## src/rtl/vdp_host_if.sv

```systemverilog
// VDP CPU port: control-byte pairing, auto-increment pointer, VRAM/palette/register writes, read-ahead fetch (req held until ack, 1-cycle issue), latched status/IRQ.
// Optional VDP_HOSTIF_WAIT_EN adds io_wait to stall data-port reads while a fetch is outstanding.
module vdp_host_if #(
    parameter int ADDR_W = 14,
    parameter int NSRC   = 4,
    parameter int PAL_W  = 5
) (
    input  logic              clk,
    input  logic              reset,
    input  logic              io_portsel,
    input  logic [7:0]        io_wrdata,
    input  logic              io_wren,
    input  logic              io_wrdone,
    input  logic              io_rddone,
    output logic [7:0]        io_rddata,
`ifdef VDP_HOSTIF_WAIT_EN
    output logic              io_wait,
`endif
    output logic [ADDR_W-1:0] vram_wraddr,
    output logic [7:0]        vram_wrdata,
    output logic              vram_wren,
    output logic [ADDR_W-1:0] vram_rdaddr,
    output logic              vram_rdreq,
    input  logic              vram_rdack,
    input  logic [7:0]        vram_rddata,
    output logic [PAL_W-1:0]  pal_addr,
    output logic              pal_wren,
    output logic              reg_wr,
    output logic [3:0]        reg_idx,
    output logic [7:0]        reg_data,
    input  logic [NSRC-1:0]   src_pulse,
    input  logic [NSRC-1:0]   irq_en,
    output logic [NSRC-1:0]   status,
    output logic              irq
);

    localparam int PAD = 8 - NSRC;

    typedef enum logic {IDLE, REQ} fetch_st_t;

    fetch_st_t          state_q;
    logic [ADDR_W-1:0]  ptr_q, ptr_d, ptr_inc;
    logic [1:0]         code_q, code_d;
    logic               tgl_q, tgl_d;
    logic [7:0]         first_q, first_d;
    logic [7:0]         rbuf_q;
    logic [NSRC-1:0]    status_q, status_d;
    logic [ADDR_W-1:0]  rdaddr_q, pend_addr_q, sched_addr;
    logic               rdreq_q, pend_q, stale_q;
    logic               reg_wr_q;
    logic [3:0]         reg_idx_q;
    logic [7:0]         reg_data_q;
    logic               sched, reg_pulse;
    logic               ctrl_wr, data_wr, data_done, ctrl_rd_done;

    assign ctrl_wr      = io_wren & io_portsel;
    assign data_wr      = io_wren & ~io_portsel;
    assign data_done    = (io_wrdone | io_rddone) & ~io_portsel;
    assign ctrl_rd_done = io_rddone & io_portsel;
    assign ptr_inc      = ptr_q + ADDR_W'(1);

    always_comb begin
        ptr_d      = ptr_q;
        code_d     = code_q;
        tgl_d      = tgl_q;
        first_d    = first_q;
        sched      = 1'b0;
        sched_addr = ptr_q;
        reg_pulse  = 1'b0;
        if (ctrl_wr) begin
            tgl_d = ~tgl_q;
            if (!tgl_q) begin
                ptr_d[7:0] = io_wrdata;
                first_d    = io_wrdata;
            end else begin
                code_d               = io_wrdata[7:6];
                ptr_d[ADDR_W-1:8]    = io_wrdata[ADDR_W-9:0];
                sched                = (io_wrdata[7:6] == 2'd0);
                reg_pulse            = (io_wrdata[7:6] == 2'd2);
                sched_addr           = ptr_d;
            end
        end
        if (data_done) begin
            ptr_d = ptr_inc;
            tgl_d = 1'b0;
            if (io_rddone) begin
                sched      = 1'b1;
                sched_addr = ptr_inc;
            end
        end
        if (ctrl_rd_done) begin
            tgl_d = 1'b0;
        end
    end

    // A new source pulse outranks the read-clear in the same cycle.
    assign status_d = (status_q & ~{NSRC{ctrl_rd_done}}) | src_pulse;

    always_ff @(posedge clk or posedge reset) begin
        if (reset) begin
            ptr_q    <= '0;
            code_q   <= '0;
            tgl_q    <= 1'b0;
            first_q  <= '0;
            status_q <= '0;
        end else begin
            ptr_q    <= ptr_d;
            code_q   <= code_d;
            tgl_q    <= tgl_d;
            first_q  <= first_d;
            status_q <= status_d;
        end
    end

    always_ff @(posedge clk or posedge reset) begin
        if (reset) begin
            state_q     <= IDLE;
            rdaddr_q    <= '0;
            rdreq_q     <= 1'b0;
            pend_q      <= 1'b0;
            pend_addr_q <= '0;
            stale_q     <= 1'b0;
            rbuf_q      <= '0;
            reg_wr_q    <= 1'b0;
            reg_idx_q   <= '0;
            reg_data_q  <= '0;
        end else begin
            reg_wr_q <= reg_pulse;
            if (reg_pulse) begin
                reg_idx_q  <= io_wrdata[3:0];
                reg_data_q <= first_q;
            end
            if (data_wr) begin
                rbuf_q <= io_wrdata;
            end
            case (state_q)
                IDLE: begin
                    if (sched) begin
                        rdaddr_q <= sched_addr;
                        rdreq_q  <= 1'b1;
                        stale_q  <= 1'b0;
                        state_q  <= REQ;
                    end
                end
                REQ: begin
                    if (data_wr) begin
                        stale_q <= 1'b1;
                    end
                    if (sched) begin
                        pend_q      <= 1'b1;
                        pend_addr_q <= sched_addr;
                    end
                    if (vram_rdack) begin
                        // A superseded fetch returns nothing useful; chain straight into the newest target.
                        if (pend_q || sched) begin
                            rdaddr_q <= sched ? sched_addr : pend_addr_q;
                            pend_q   <= 1'b0;
                            stale_q  <= 1'b0;
                        end else begin
                            if (!stale_q && !data_wr) begin
                                rbuf_q <= vram_rddata;
                            end
                            rdreq_q <= 1'b0;
                            state_q <= IDLE;
                        end
                    end
                end
                default: state_q <= IDLE;
            endcase
        end
    end

    assign io_rddata   = io_portsel ? (8'(status_q) << PAD) : rbuf_q;
    assign vram_wraddr = ptr_q;
    assign vram_wrdata = io_wrdata;
    assign vram_wren   = data_wr & (code_q != 2'd3);
    assign pal_wren    = data_wr & (code_q == 2'd3);
    assign pal_addr    = ptr_q[PAL_W-1:0];
    assign vram_rdaddr = rdaddr_q;
    assign vram_rdreq  = rdreq_q;
    assign reg_wr      = reg_wr_q;
    assign reg_idx     = reg_idx_q;
    assign reg_data    = reg_data_q;
    assign status      = status_q;
    assign irq         = |(status_q & irq_en);

`ifdef VDP_HOSTIF_WAIT_EN
    assign io_wait = ((state_q == REQ) | pend_q) & ~io_portsel & ~io_wren;
`endif

endmodule

```

## config.mk

```make
export PLATFORM = ihp-sg13g2
export DESIGN_NAME = vdp_host_if
export DESIGN_NICKNAME = d
export VERILOG_FILES = /design/src/rtl/vdp_host_if.sv
export SDC_FILE = /design/constraint.sdc
export NUM_CORES = 1
export LEC_CHECK = 0
export BUFFER_PORTS_ARGS = -buffer_cell sg13g2_buf_2
export CAP_MARGIN = 0
export CORE_MARGIN = 20
export CORE_UTILIZATION = 40
export DETAILED_ROUTE_END_ITERATION = 6
export SYNTH_ARGS = -nofsm -noshare
export SYNTH_HDL_FRONTEND = slang
export SYNTH_SLANG_ARGS = --single-unit
```

## constraint.sdc

```tcl
create_clock -name clk -period 3.2 [get_ports clk]
set_input_delay 0.32 -clock clk [delete_from_list [all_inputs] [get_ports clk]]
set_output_delay 0.32 -clock clk [all_outputs]
set_load 0.01 [all_outputs]
```

== Yosys cells after proc, flatten, opt, wreduce, memory -nomap -nowiden ==
Cells that the tools add are included.
Word-level totals
  RAM bits: 0
  bits in registers: 82
  input port bits: 31
  memories: 0
  logic and storage cells: 98
  bits in read-only memories: 0
  bits in latches: 0
  output and inout bits: 70
Cells by class
  reductions and logical operators: 15
  shift operators: 0
  bitwise operators: 14
  muxes and demuxes: 44
  $add $sub $neg: 1
  $mul: 0
  div/mod/pow operators: 0
  magnitude comparators: 0
  equal/unequal tests: 8
Operators by type and width (count)
  14-bit two-way mux: 10
  8-bit two-way mux: 7
  14-bit one-hot mux with 2 select lines: 1
  1-bit two-way mux: 22
  14-bit by 1-bit adder with 14-bit output, second input constant: 1
  4-bit bitwise AND: 2
  2-bit != test, second input constant: 4
  2-bit AND reduction: 4
  1-bit bitwise AND: 6
  6-bit two-way mux: 1
  1-bit one-hot mux with 2 select lines: 3
  3-bit AND reduction: 2
  2-bit equality test, second input constant: 2
  2-bit by 1-bit != test with 1-bit output, second input constant: 2
  4-bit NOT: 1
  4-bit bitwise OR: 1
  2-bit nonzero test: 2
  4-bit OR reduction: 1
  1-bit NOT: 3
  3-bit nonzero test: 1
  1-bit logical NOT: 2
  2-bit logical NOT: 1
  1-bit logical AND: 1
  1-bit logical OR: 1
  1-bit bitwise OR: 1

== Logic depth before layout (Yosys ltp) ==
Gate-level depths: netlist of the first run.
  depth in word-level cells: 9
  mapped depth: 9
  gate-level depth less buffers: 5

== Least setup slack after synthesis of the first run ==
Ideal clock, no wire load.
  path type: input-to-reg
  start point: in io_portsel
  end point: reg pend_addr_q[8]
  arrival time: 1.167 ns
  library setup time: 0.122 ns
  data required time: 3.078 ns
  cell stages on the path: 8
  path buffers: 4
  setup slack: 1.910 ns
  cell sequence: buf_4 and3_1 buf_2 a21o_1 buf_2 and2_1 buf_4 mux2_1
On the way
  cells in the longest elaborated chain, start to end: 5
  elaborated cells between the ends (all ways): 10
  classes of those cells: mux (7); bitwise (3)
RTL lines
  from (decl): line 10  | input logic io_portsel,
  1-bit bitwise AND: line 56  | assign ctrl_wr = io_wren & io_portsel;
  14-bit two-way mux / 1-bit two-way mux (equally long branches): line 70  | if (ctrl_wr) begin
  14-bit two-way mux / 1-bit two-way mux (equally long branches): line 86  | if (io_rddone) begin
  14-bit two-way mux / 1-bit two-way mux (equally long branches): line 83  | if (data_done) begin
  14-bit two-way mux (*)
  to (signal assigned): line 151  | pend_addr_q <= sched_addr;
  to (decl): line 48  | logic [ADDR_W-1:0] rdaddr_q, pend_addr_q, sched_addr;
Every way passes the cells marked *; elsewhere a longest branch is shown, timed or not.
A chain may end at the register's enable or synchronous reset.

== Worst setup path in the final report of the first run ==
  start point: reg ptr_q[0] (netlist: vram_wraddr[0])
  end point: reg rdaddr_q[13] (netlist: vram_rdaddr[13])
On the way
  cells in the longest elaborated chain, start to end: 7
  elaborated cells between the ends (all ways): 8
  classes of those cells: add/sub (1); mux (7)
RTL lines
  from (decl): line 42  | logic [ADDR_W-1:0] ptr_q, ptr_d, ptr_inc;
  from (signal assigned): line 107  | ptr_q <= ptr_d;
  14-bit by 1-bit adder with 14-bit output (*): line 60  | assign ptr_inc = ptr_q + ADDR_W'(1);
  14-bit two-way mux (*): line 86
  14-bit two-way mux (*): line 83
  14-bit two-way mux
  14-bit two-way mux: line 155  | if (pend_q || sched) begin
  14-bit two-way mux: line 153  | if (vram_rdack) begin
  14-bit one-hot mux with 2 select lines (*): line 136  | case (state_q)
  to (signal assigned): line 139  | rdaddr_q <= sched_addr;
  to (signal assigned): line 156  | rdaddr_q <= sched ? sched_addr : pend_addr_q;
  to (decl): line 48
Every way passes the cells marked *; elsewhere a longest branch is shown, timed or not. The select of a mux whose other input is x is not followed.

==> metrics.md, run 1 <==
| Metric | Value |
|---|---|
| GR Util All Layers | 0.0756 |
| Final Critical Period | 1640 ps |
| Die Y | 180 µm |
| Initial antenna violation count | 0 |
| Commonest non-fill, non-tap cell in the layout | buf_2 |
| CTS buffer count | 17 |
| Synth Warn # | 1 |
| Power density cells | 383 nW/µm² |
| Die width | 180 µm |
| Worst relative slew slack | 0.772 |
| CTS Root Cell | buf_8 |
| Num ports | 101 |
| Max rail drop VDD | 3870 µV |
| Final Setup Violations | 0 |
| Worst Tran Pin Value | 572 ps |
| Worst min path class | primary input to flip-flop |
| Final net count | 595 |
| Total grt overflow | 0 |
| Vias in the first global route | 3921 |
| Share of cells above drive strength 1 | 0.214 |
| Max-cap violations | 0 |
| Die area | 32400 µm² |
| CTS Hold Buffers Added | 0 |
| Crit path required time | 3350 ps |
| Register area share after synthesis | 0.513 |
| Post-Route WL | 17.7 mm |
| RePlAce Congestion | 0.572 |
| FP Rows | 36 |
| Wl on Metal2 | 9.32 mm |
| Total negative slack | 0 ps |
| CTS Buffer Depth | 2 |
| Initial Util | 0.412 |
| Startpoint types | flip-flop |
| CTS Sinks | 82 |
| Fin. max-slew vios | 0 |
| Yosys cell types | 33 |
| Routed len/inst | 30.7 µm |
| PortBufs | 100 |
| Reg clk slew, reported paths | 30 ps |
| Final Hold Vio Count | 0 |
| Largest net degree at the start of global routing | 17 |
| DR DRC count | 0 |
| CP arrival | 1790 ps |
| Finished Layout Cells | 576 |
| Tap cells | 0 |
| Post-Syn Area per Cell | 17.1 µm² |
| TritonRoute pass-1 iters | 5 |
| Diode count | 0 |
| Via count | 3767 |
| Max-fanout violation count | 1 |
| Static Leakage | 666 nW |
| Crit Path Category | flip-flop to flip-flop |
| Status | finished, violations left |
| First-pass GRT wire length | 27.0 mm |
| TritonCTS clock tree | done |
| Clk Latency, worst-skew pair | 300 ps |
| Mapped Cells | 459 |
| Register bit total from synthesis | 82 |
| Routed Metal3 length | 7.86 mm |
| Setup Buffers After CTS | 0 |
| Main synth FF type | dfrbpq_1 |
| CP max FO | 8 |
| Failing checks | fanout limit |
| Placed wire-length estimate | 13.8 mm |
| Antenna Nets Post-Route | 0 |
| Initial DRC count | 179 |
| Layout area overhead | 18.3% |
| Crit end category | flip-flop |
| Clock Skew | 11.1 ps |
| DR vias/cell | 6.54 |
| Cell Area, Synth | 7830 µm² |
| Wire length on Metal4 | 485 µm |
| H-Tree Depth | 4 |
| Fin crit share | 0.511 |
| CTS resizes | 0 |
| Mapped Nets | 490 |
| RSZ-0062 raised after global routing | false |
| Power after layout | 3.55 mW |
| Commonest cells after routing, fill and taps aside | buf_2, dfrbpq_1, o21ai_1 |
| Core area | 19000 µm² |
| Placed Cells | 545 |
| Fmax | 611 MHz |
==> where the power goes <==
part	internal, mW	switching, mW
registers	1.72	0.123
clock network	0.761	0.339
logic	0.268	0.336
total	2.75	0.798
==> sequential cells by signal, summed over array words and instances (netlist names), 2 cells and up <==
signal       cells
reg_idx          4
first_q          8
code_q           2
vram_rdaddr     14
pend_addr_q     14
reg_data         8
status           4
vram_wraddr     14
rbuf_q           8
==> final timing paths <==
| kind | to | cells past startpoint | slack (ps) | from |
|---|---|---|---|---|
| hold reg to reg | pend_addr_q[11]$_DFFE_PP0P_ | 2 | 280 | pend_addr_q[11]$_DFFE_PP0P_ |
| max in group asynchronous | vram_rdaddr[10]$_DFFE_PP0P_ | 5 | 2100 | reset |
| hold / removal | status[3]$_DFF_PP0_ | 2 | 190 | src_pulse[3] |
| setup / recovery | vram_rdaddr[13]$_DFFE_PP0P_ | 6 | 1560 | vram_wraddr[0]$_DFFE_PP0P_ |
| min in group asynchronous | status[3]$_DFF_PP0_ | 2 | 380 | reset |
| setup reg to reg | vram_rdaddr[13]$_DFFE_PP0P_ | 6 | 1560 | vram_wraddr[0]$_DFFE_PP0P_ |
==> cells by family after synthesis <==
kind of cell | Yosys count | synth area share
compound gates | 114 | 0.149
xor+xnor | 11 | 0.0204
flops | 82 | 0.513
mux | 27 | 0.0625
buf+inv | 80 | 0.0927
simple gates | 145 | 0.162
==> per-layer routing <==
| layer | track usage | share of wire |
|---|---|---|
| Metal5 | 0 | 0.00057 |
| Metal4 | 0 | 0.027 |
| Metal3 | 0.120 | 0.44 |
| Metal2 | 0.190 | 0.53 |
==> cell usage after synthesis (2+ instances only) <==
cell type   n  share of area
xor2_1      5         0.0093
o21ai_1    52          0.060
and3_1      6         0.0097
nor4_1      4         0.0056
nor3_1      9          0.010
and2_1      5         0.0058
mux2_1     27          0.063
nand3_1    13          0.015
a21o_1      7          0.011
nor3_2      2         0.0042
and4_1      2         0.0037
buf_1      23          0.021
a22oi_1    19          0.026
nor2_1     31          0.029
inv_1      27          0.019
nand2b_1    4         0.0046
xnor2_1     6          0.011
nand4_1     9          0.013
buf_8       3         0.0090
nor2b_1     6         0.0069
buf_4      11          0.020
a21oi_2     2         0.0037
a21oi_1    22          0.025
dfrbpq_1   82           0.51
nand2_1    46          0.043
a221oi_1   12          0.022
or2_1       4         0.0046
buf_2      15          0.017
==> final cells by class <==
type	count	area, µm²
fill	1104	9740
sequential	82	4020
multi-input combinational	297	3090
timing repair buffer	139	1190
clock buffer	17	749
inverter	27	147
clock inverter	14	76.2
==> critical path: stages, from the launching register on <==
cell	delay, ps
dfrbpq_1	190
buf_1	160
and4_1	270
nand4_1	430
nor4_2	190
a21oi_1	100
a221oi_1	150
==> metrics by stage <==
| stage | worst slack, ps | hold slack (ps) | utilization | cell area (µm²) |
|---|---|---|---|---|
| global placement | 1610 | 273 | 0.444 | 8440 |
| detailed placement | 1560 | 276 | 0.444 | 8440 |
| global route | 1410 | 174 | 0.488 | 9270 |
| CTS | 1600 | 169 | 0.488 | 9270 |
| floorplan | 1250 | 263 | - | 7830 |
| finish | 1560 | 187 | 0.488 | 9270 |
Power figures use the tool's default switching activity.
==> inputs of run 2 (changes only) <==
--- a/config.mk
+++ b/config.mk
@@ -5,6 +5,7 @@
 export SDC_FILE = /design/constraint.sdc
 export NUM_CORES = 1
 export LEC_CHECK = 0
+export ABC_AREA = 1
 export BUFFER_PORTS_ARGS = -buffer_cell sg13g2_buf_2
 export CAP_MARGIN = 0
 export CORE_MARGIN = 20
==> constraint.sdc (replaced) <==
create_clock -name clk -period 1.65 [get_ports clk]
set_input_delay 0.165 -clock clk [delete_from_list [all_inputs] [get_ports clk]]
set_output_delay 0.165 -clock clk [all_outputs]
set_load 0.01 [all_outputs]
==> run 2 against run 1 <==
  * Critical path type unchanged
  * Clock-buffer cell count is the same
  * Flip-flop and latch count is the same
  * Critical path depth grew 7
  * The flow still finishes with violations (fanout limit)
  * Setup slack lost 1500 ps
==> metrics.md, run 2 <==
| Metric | Value |
|---|---|
| H-Tree Depth | 4 (unchanged) |
| Clk Latency, worst-skew pair | 340 ps (+40 ps) |
| Worst relative slew slack | 0.864 (+0.0927) |
| DR vias/cell | 5.70 (-13%) |
| Largest net degree at the start of global routing | 17 (unchanged) |
| TritonRoute pass-1 iters | 4 (-1) |
| Commonest non-fill, non-tap cell in the layout | buf_2 |
| Setup WS post-layout | 82.8 ps (-1480 ps) |
| Routed len/inst | 25.2 µm (-18%) |
| PortBufs | 100 (unchanged) |
| Fmax | 638 MHz (+4.4%) |
| Share of the synthesized area in the top cell type | 0.540 (+0.0273) |
| Startpoint types | flip-flop |
| Filler Cell Count | 1082 (-2.0%) |
| Post-Syn Area per Cell | 15.6 µm² (-8.6%) |
| CTS Root Cell | buf_4 |
| Final Hold Vio Count | 0 (unchanged) |
| Share of cells above drive strength 1 | 0.223 (+0.00955) |
| Tap cells | 0 (unchanged) |
| Vias in the first global route | 3764 (-4.0%) |
| Max-cap violations | 0 (unchanged) |
| First-pass GRT wire length | 24.8 mm (-8.1%) |
| Power after layout | 6.51 mW (+84%) |
| Status | finished, violations left |
| CP arrival | 1780 ps (about the same) |
| Total grt overflow | 0 (unchanged) |
| Finished Layout Cells | 641 (+11%) |
| CTS Buffer Depth | 2 (unchanged) |
| Reg clk slew, reported paths | 30 ps (about the same) |
| Post-synth top area cell | dfrbpq_1 |
| Max rail drop VDD | 5660 µV (+46%) |
| Multi-input logic area | 2730 µm² (-12%) |
| Register area share after synthesis | 0.540 (+0.0273) |
| Crit Path Category | flip-flop to flip-flop |
| Failing checks | fanout limit |
| Diode count | 0 (unchanged) |
| Initial Util | 0.414 (+0.00175) |
| Pre-CTS WS | 76.9 ps (-1490 ps) |
| RePlAce Congestion | 0.570 (-0.42%) |
| Antenna Nets Post-Route | 0 (unchanged) |
| Initial antenna violation count | 0 (unchanged) |
| Cell Area, Synth | 7440 µm² (-5.0%) |
| Register bit total from synthesis | 82 (unchanged) |
| Power density cells | 721 nW/µm² (+88%) |
| Design area | 9040 µm² (-2.5%) |
| Die Y | 176 µm (-2.0%) |
| Worst Tran Pin Value | 340 ps (-232 ps) |
| Max-fanout violation count | 1 (unchanged) |
| Storage cell area | 4020 µm² (about the same) |
| Initial DRC count | 116 (-35%) |
| Mapped Nets | 508 (+3.7%) |
| Num ports | 101 (unchanged) |
| Placed wire-length estimate | 12.9 mm (-6.9%) |
| RSZ-0062 raised after global routing | true |
| Mapped Cells | 477 (+3.9%) |
| Static Leakage | 600 nW (-9.8%) |
| FP Rows | 35 (-2.8%) |
| Count leader, synth | dfrbpq_1 |
| DR DRC count | 0 (unchanged) |
| Final net count | 660 (+11%) |
| Fin crit share | 0.950 (+0.439) |
| Final Critical Period | 1570 ps (-68.5 ps) |
| Commonest cells after routing, fill and taps aside | buf_2, dfrbpq_1, inv_1 |
| Synth area leaders | dfrbpq_1, o21ai_1, nand2_1, inv_1, a21oi_1 |
| Cell Area, Placed | 8410 µm² (-0.37%) |
| Crit end category | flip-flop |
| Yosys cell types | 32 (-3.0%) |
| Portion of netlist area occupied by mux cells | 0.0149 (-0.0477) |
| Clock Skew | 5.63 ps (-5.42 ps) |
| Die width | 176 µm (-2.0%) |
| Simple-gate share of the synthesized area | 0.153 (-0.00870) |
| Largest family of logic cells by synthesized area | compound AO/OA/AOI/OAI gates |
| Fin. max-slew vios | 0 (unchanged) |
| TritonCTS clock tree | done |
| Post-Route WL | 16.2 mm (-8.4%) |
| Synth top cells by count | dfrbpq_1, o21ai_1, inv_1, nand2_1, a21oi_1 |
| Placed Cells | 597 (+9.5%) |
| Worst min path class | primary input to flip-flop |
| Crit path required time | 1860 ps (-1490 ps) |
| CTS Sinks | 82 (unchanged) |
| Die area | 31100 µm² (-3.9%) |
| Final Setup Violations | 0 (unchanged) |
| CP max FO | 3 (-5) |
| Layout area overhead | 21.5% |
| Compound-Gate Fraction of Synth Area | 0.181 (+0.0314) |
| Post-synthesis xor/xnor area fraction | 0.0176 (-0.00282) |
| GR Util All Layers | 0.0715 (-0.00412) |
| Main synth FF type | dfrbpq_1 |
| Via count | 3654 (-3.0%) |
| Core area | 18000 µm² (-5.5%) |
| CTS buffer count | 17 (unchanged) |
| Synth Warn # | 1 (unchanged) |
==> run 2: layout make-up <==
class                      count  share of cell area
sequential                    82               0.445
multi-input combinational    294               0.303
timing repair buffer         165               0.159
clock buffer                  17              0.0434
inverter                      69              0.0424
clock inverter                14             0.00843
==> run 2: metrics by stage <==
| step | TNS [ps] | utilization | hold WS [ps] |
|---|---|---|---|
| after floorplan | 0 | - | 239 |
| after global routing | -34.7 | 0.503 | 1.34 |
| after detailed placement | 0 | 0.468 | 284 |
| after CTS | 0 | 0.499 | 7.23 |
| after global placement | 0 | 0.468 | 281 |
| final | 0 | 0.503 | 28.2 |
==> run 2: path summary, 6_finish.rpt <==
path	slack [ps]	from	to	cells past startpoint
worst min register to register	290	pend_addr_q[8]$_DFFE_PP0P_	pend_addr_q[8]$_DFFE_PP0P_	2
worst max register to register	80	vram_wraddr[0]$_DFFE_PP0P_	vram_rdaddr[12]$_DFFE_PP0P_	13
worst min-delay path	30	vram_rddata[5]	rbuf_q[5]$_DFF_PP0_	3
worst max-delay path	80	vram_wraddr[0]$_DFFE_PP0P_	vram_rdaddr[12]$_DFFE_PP0P_	13
min in group asynchronous	80	reset	pend_addr_q[0]$_DFFE_PP0P_	2
max in group asynchronous	1040	reset	pend_addr_q[5]$_DFFE_PP0P_	4
==> run 2: routing by layer <==
| layer | share of wire | vias up | track usage | routed length, µm |
|---|---|---|---|---|
| Metal5 | 0 | - | 0 | 0 |
| Metal3 | 0.45 | 48 | 0.114 | 7250 |
| Metal4 | 0.013 | 0 | 0 | 209 |
| Metal2 | 0.54 | 1665 | 0.179 | 8730 |
| Metal1 | - | 1941 | - | - |
==> run 2: what timing repair did <==
| action | 4_1_cts | 5_1_grt |
|---|---|---|
| hold buffers | 5 | 0 |
| setup endpoints to repair | 0 | 4 |
| endpoints found under the hold margin | 5 | 0 |
| gates resized for setup | 0 | 2 |
| setup buffers | 0 | 8 |
==> run 2: worst max-delay path: stages, from the launching register on <==
cell,delay [ps]
dfrbpq_2,190
nand2_2,60
nor3_2,130
nand3_1,140
nor3_2,130
nand3_1,90
buf_4,100
nor2_2,60
nand3_1,150
buf_1,110
nand3_1,40
nand3_1,120
nand2_1,60
a22oi_1,60
==> run 2: report_power, final <==
group / switching, mW / total, mW / internal (mW)
sequential: 0.203 / 3.73 / 3.53
clock: 0.535 / 1.29 / 0.757
combinational: 0.854 / 1.49 / 0.639
total: 1.59 / 6.51 / 4.92
==> run 2: cell families (layout without fill, tap and decap cells) <==
family | count (synthesis) | count (layout)
AND/OR/NAND/NOR | 138 | 138
multiplexers | 6 | 6
flip-flops | 82 | 82
buffers and inverters | 101 | 265
AO/OA/AOI/OAI | 141 | 141
XOR/XNOR | 9 | 9
==> inputs of run 3 (changes only) <==
--- a/config.mk
+++ b/config.mk
@@ -8,9 +8,12 @@
 export ABC_AREA = 1
 export BUFFER_PORTS_ARGS = -buffer_cell sg13g2_buf_2
 export CAP_MARGIN = 0
+export CELL_PAD_IN_SITES_DETAIL_PLACEMENT = 0
+export CELL_PAD_IN_SITES_GLOBAL_PLACEMENT = 1
 export CORE_MARGIN = 20
 export CORE_UTILIZATION = 40
 export DETAILED_ROUTE_END_ITERATION = 6
+export PLACE_DENSITY_LB_ADDON = 0.1
 export SYNTH_ARGS = -nofsm -noshare
 export SYNTH_HDL_FRONTEND = slang
 export SYNTH_SLANG_ARGS = --single-unit
==> run 3 against run 2 <==
  * The flow still finishes with violations (fanout limit)
  * Non-clock buffer count decreased by 6
  * Clock power about the same
  * Wire length increased by 1.0%
  * Core utilization decreased by 0.30 points
==> metrics.md, run 3 (same netlist as run 2, synthesis figures left out) <==
| Metric | Value |
|---|---|
| Worst relative slew slack | 0.881 (+0.0168) |
| Die area | 31100 µm² (unchanged) |
| Antenna Nets Post-Route | 0 (unchanged) |
| DR vias/cell | 5.57 (-2.2%) |
| DR DRC count | 0 (unchanged) |
| Status | finished, violations left |
| Design area | 8980 µm² (-0.60%) |
| Vias in the first global route | 3798 (+0.90%) |
| Setup WS post-layout | 153 ps (+69.8 ps) |
| Commonest non-fill, non-tap cell in the layout | buf_2 |
| Crit path required time | 1870 ps (about the same) |
| Clk Latency, worst-skew pair | 330 ps (about the same) |
| Failing checks | fanout limit |
| First-pass GRT wire length | 25.3 mm (+2.0%) |
| Startpoint types | flip-flop |
| Worst Tran Pin Value | 298 ps (-42.2 ps) |
| Placed Cells | 598 (+0.17%) |
| Fmax | 668 MHz (+4.7%) |
| Clock Skew | 4.80 ps (-0.838 ps) |
| CTS Sinks | 82 (unchanged) |
| Tap cells | 0 (unchanged) |
| Die Y | 176 µm (unchanged) |
| Reg clk slew, reported paths | 40 ps (about the same) |
| TritonRoute pass-1 iters | 4 (unchanged) |
| Filler Cell Count | 1077 (-0.46%) |
| Final Setup Violations | 0 (unchanged) |
| Max-fanout violation count | 1 (unchanged) |
| H-Tree Depth | 4 (unchanged) |
| Routed len/inst | 25.7 µm (+2.0%) |
| Total negative slack | 0 ps (unchanged) |
| Crit end category | flip-flop |
| Placed wire-length estimate | 13.2 mm (+2.3%) |
| Num ports | 101 (unchanged) |
| Largest net degree at the start of global routing | 17 (unchanged) |
| Crit Path Category | flip-flop to flip-flop |
| Finished Layout Cells | 635 (-0.94%) |
| Via count | 3540 (-3.1%) |
| CTS Buffer Depth | 2 (unchanged) |
| Min Hold Slack | 32.6 ps (+4.39 ps) |
| Final Critical Period | 1500 ps (-69.8 ps) |
| Layout area overhead | 20.8% |
| Diode count | 0 (unchanged) |
| Pre-CTS WS | 132 ps (+54.9 ps) |
| Final net count | 654 (-0.91%) |
| Fin. max-slew vios | 0 (unchanged) |
| RSZ-0062 raised after global routing | false |
| GR Util All Layers | 0.0728 (+0.00124) |
| CTS Root Cell | buf_4 |
| TritonCTS clock tree | done |
| Core area | 18000 µm² (unchanged) |
| CTS buffer count | 17 (unchanged) |
| Total grt overflow | 0 (unchanged) |
| CP max FO | 5 (+2) |
| Post-Route WL | 16.3 mm (+1.0%) |
| Max-cap violations | 0 (unchanged) |
| Max rail drop VDD | 5660 µV (+0.12%) |
| Share of cells above drive strength 1 | 0.225 (+0.00211) |
| Power density cells | 725 nW/µm² (+0.61%) |
| PortBufs | 100 (unchanged) |
| CP arrival | 1710 ps (-70 ps) |
| Die width | 176 µm (unchanged) |
| Initial DRC count | 122 (+5.2%) |
| Commonest cells after routing, fill and taps aside | buf_2, dfrbpq_1, inv_1 |
| Worst min path class | primary input to flip-flop |
| Static Leakage | 606 nW (+0.87%) |
| Final Hold Vio Count | 0 (unchanged) |
| Initial antenna violation count | 0 (unchanged) |
| Fin crit share | 0.907 (-0.0423) |
| Initial Util | 0.414 (unchanged) |
| Cell Area, Placed | 8430 µm² (+0.15%) |
| RePlAce Congestion | 0.579 (+1.6%) |
| FP Rows | 35 (unchanged) |
-- run 3: cell types whose count changed in the layout (fill, tap and decap cells not counted) --
| cell | change |
|---|---|
| dfrbpq_1 | +1 |
| buf_1 | -8 |
| nor3_2 | -1 |
| buf_4 | -1 |
| nor3_1 | +1 |
| buf_2 | +3 |
| dfrbpq_2 | -1 |
-- run 3: repair_timing --
| action | in CTS | in global routing |
|---|---|---|
| setup buffers | 0 | 1 |
| hold buffers | 5 | 0 |
| resized for setup | 0 | 0 |
| hold endpoints to repair | 5 | 0 |
| setup endpoints to repair | 0 | 3 |
-- run 3: final timing paths --
path                                              from                          end  slack [ps]  cells past startpoint
min                                     vram_rddata[3]          rbuf_q[3]$_DFF_PP0_          30                      3
max reg2reg                 vram_wraddr[3]$_DFFE_PP0P_  vram_rdaddr[13]$_DFFE_PP0P_         150                     13
min reg2reg                pend_addr_q[13]$_DFFE_PP0P_  pend_addr_q[13]$_DFFE_PP0P_         300                      2
max in group asynchronous                        reset   vram_wraddr[9]$_DFFE_PP0P_        1090                      4
max                         vram_wraddr[3]$_DFFE_PP0P_  vram_rdaddr[13]$_DFFE_PP0P_         150                     13
min in group asynchronous                        reset   vram_rdaddr[2]$_DFFE_PP0P_          70                      2
-- run 3: area by class of cell --
class                   count  area, µm²  area share
inverters                  69        383      0.0426
multi-input cells         294       2730       0.304
clock inverters            14       76.2     0.00848
clock buffers              17        392      0.0436
repair buffers            159       1390       0.155
flip-flops and latches     82       4020       0.447
-- run 3: report_power, final --
part / switching (mW) / total (mW) / internal [mW]
registers: 0.215 / 3.74 / 3.53
clock network: 0.545 / 1.30 / 0.756
logic: 0.840 / 1.47 / 0.632
-- run 3: worst max-delay path, stage by stage, from the launching register on --
cell and delay [ps]:
dfrbpq_1 240, inv_2 70, nor3_2 110, nand3_1 130, nor3_2 100, nand3_1 150, nor2_2 90, nand3_1 140
nand2_2 60, nand2_2 60, nand2_2 30, nand3_1 80, nand2_2 60, a21oi_2 50
-- run 3: metal layers --
metal,part of all wire,routed length (µm),vias to the layer above,GRT usage
Metal5,0,0,-,0
Metal4,0.0058,95,0,0
Metal3,0.48,7770,18,0.124
Metal2,0.52,8480,1586,0.173
Metal1,-,-,1936,-
-- run 3: stage by stage --
step / util / total power, mW
floorplan: - / 4.62
global placement: 0.469 / 5.25
detailed placement: 0.469 / 5.27
CTS: 0.499 / 6.60
global route: 0.500 / 6.88
finish: 0.500 / 6.51
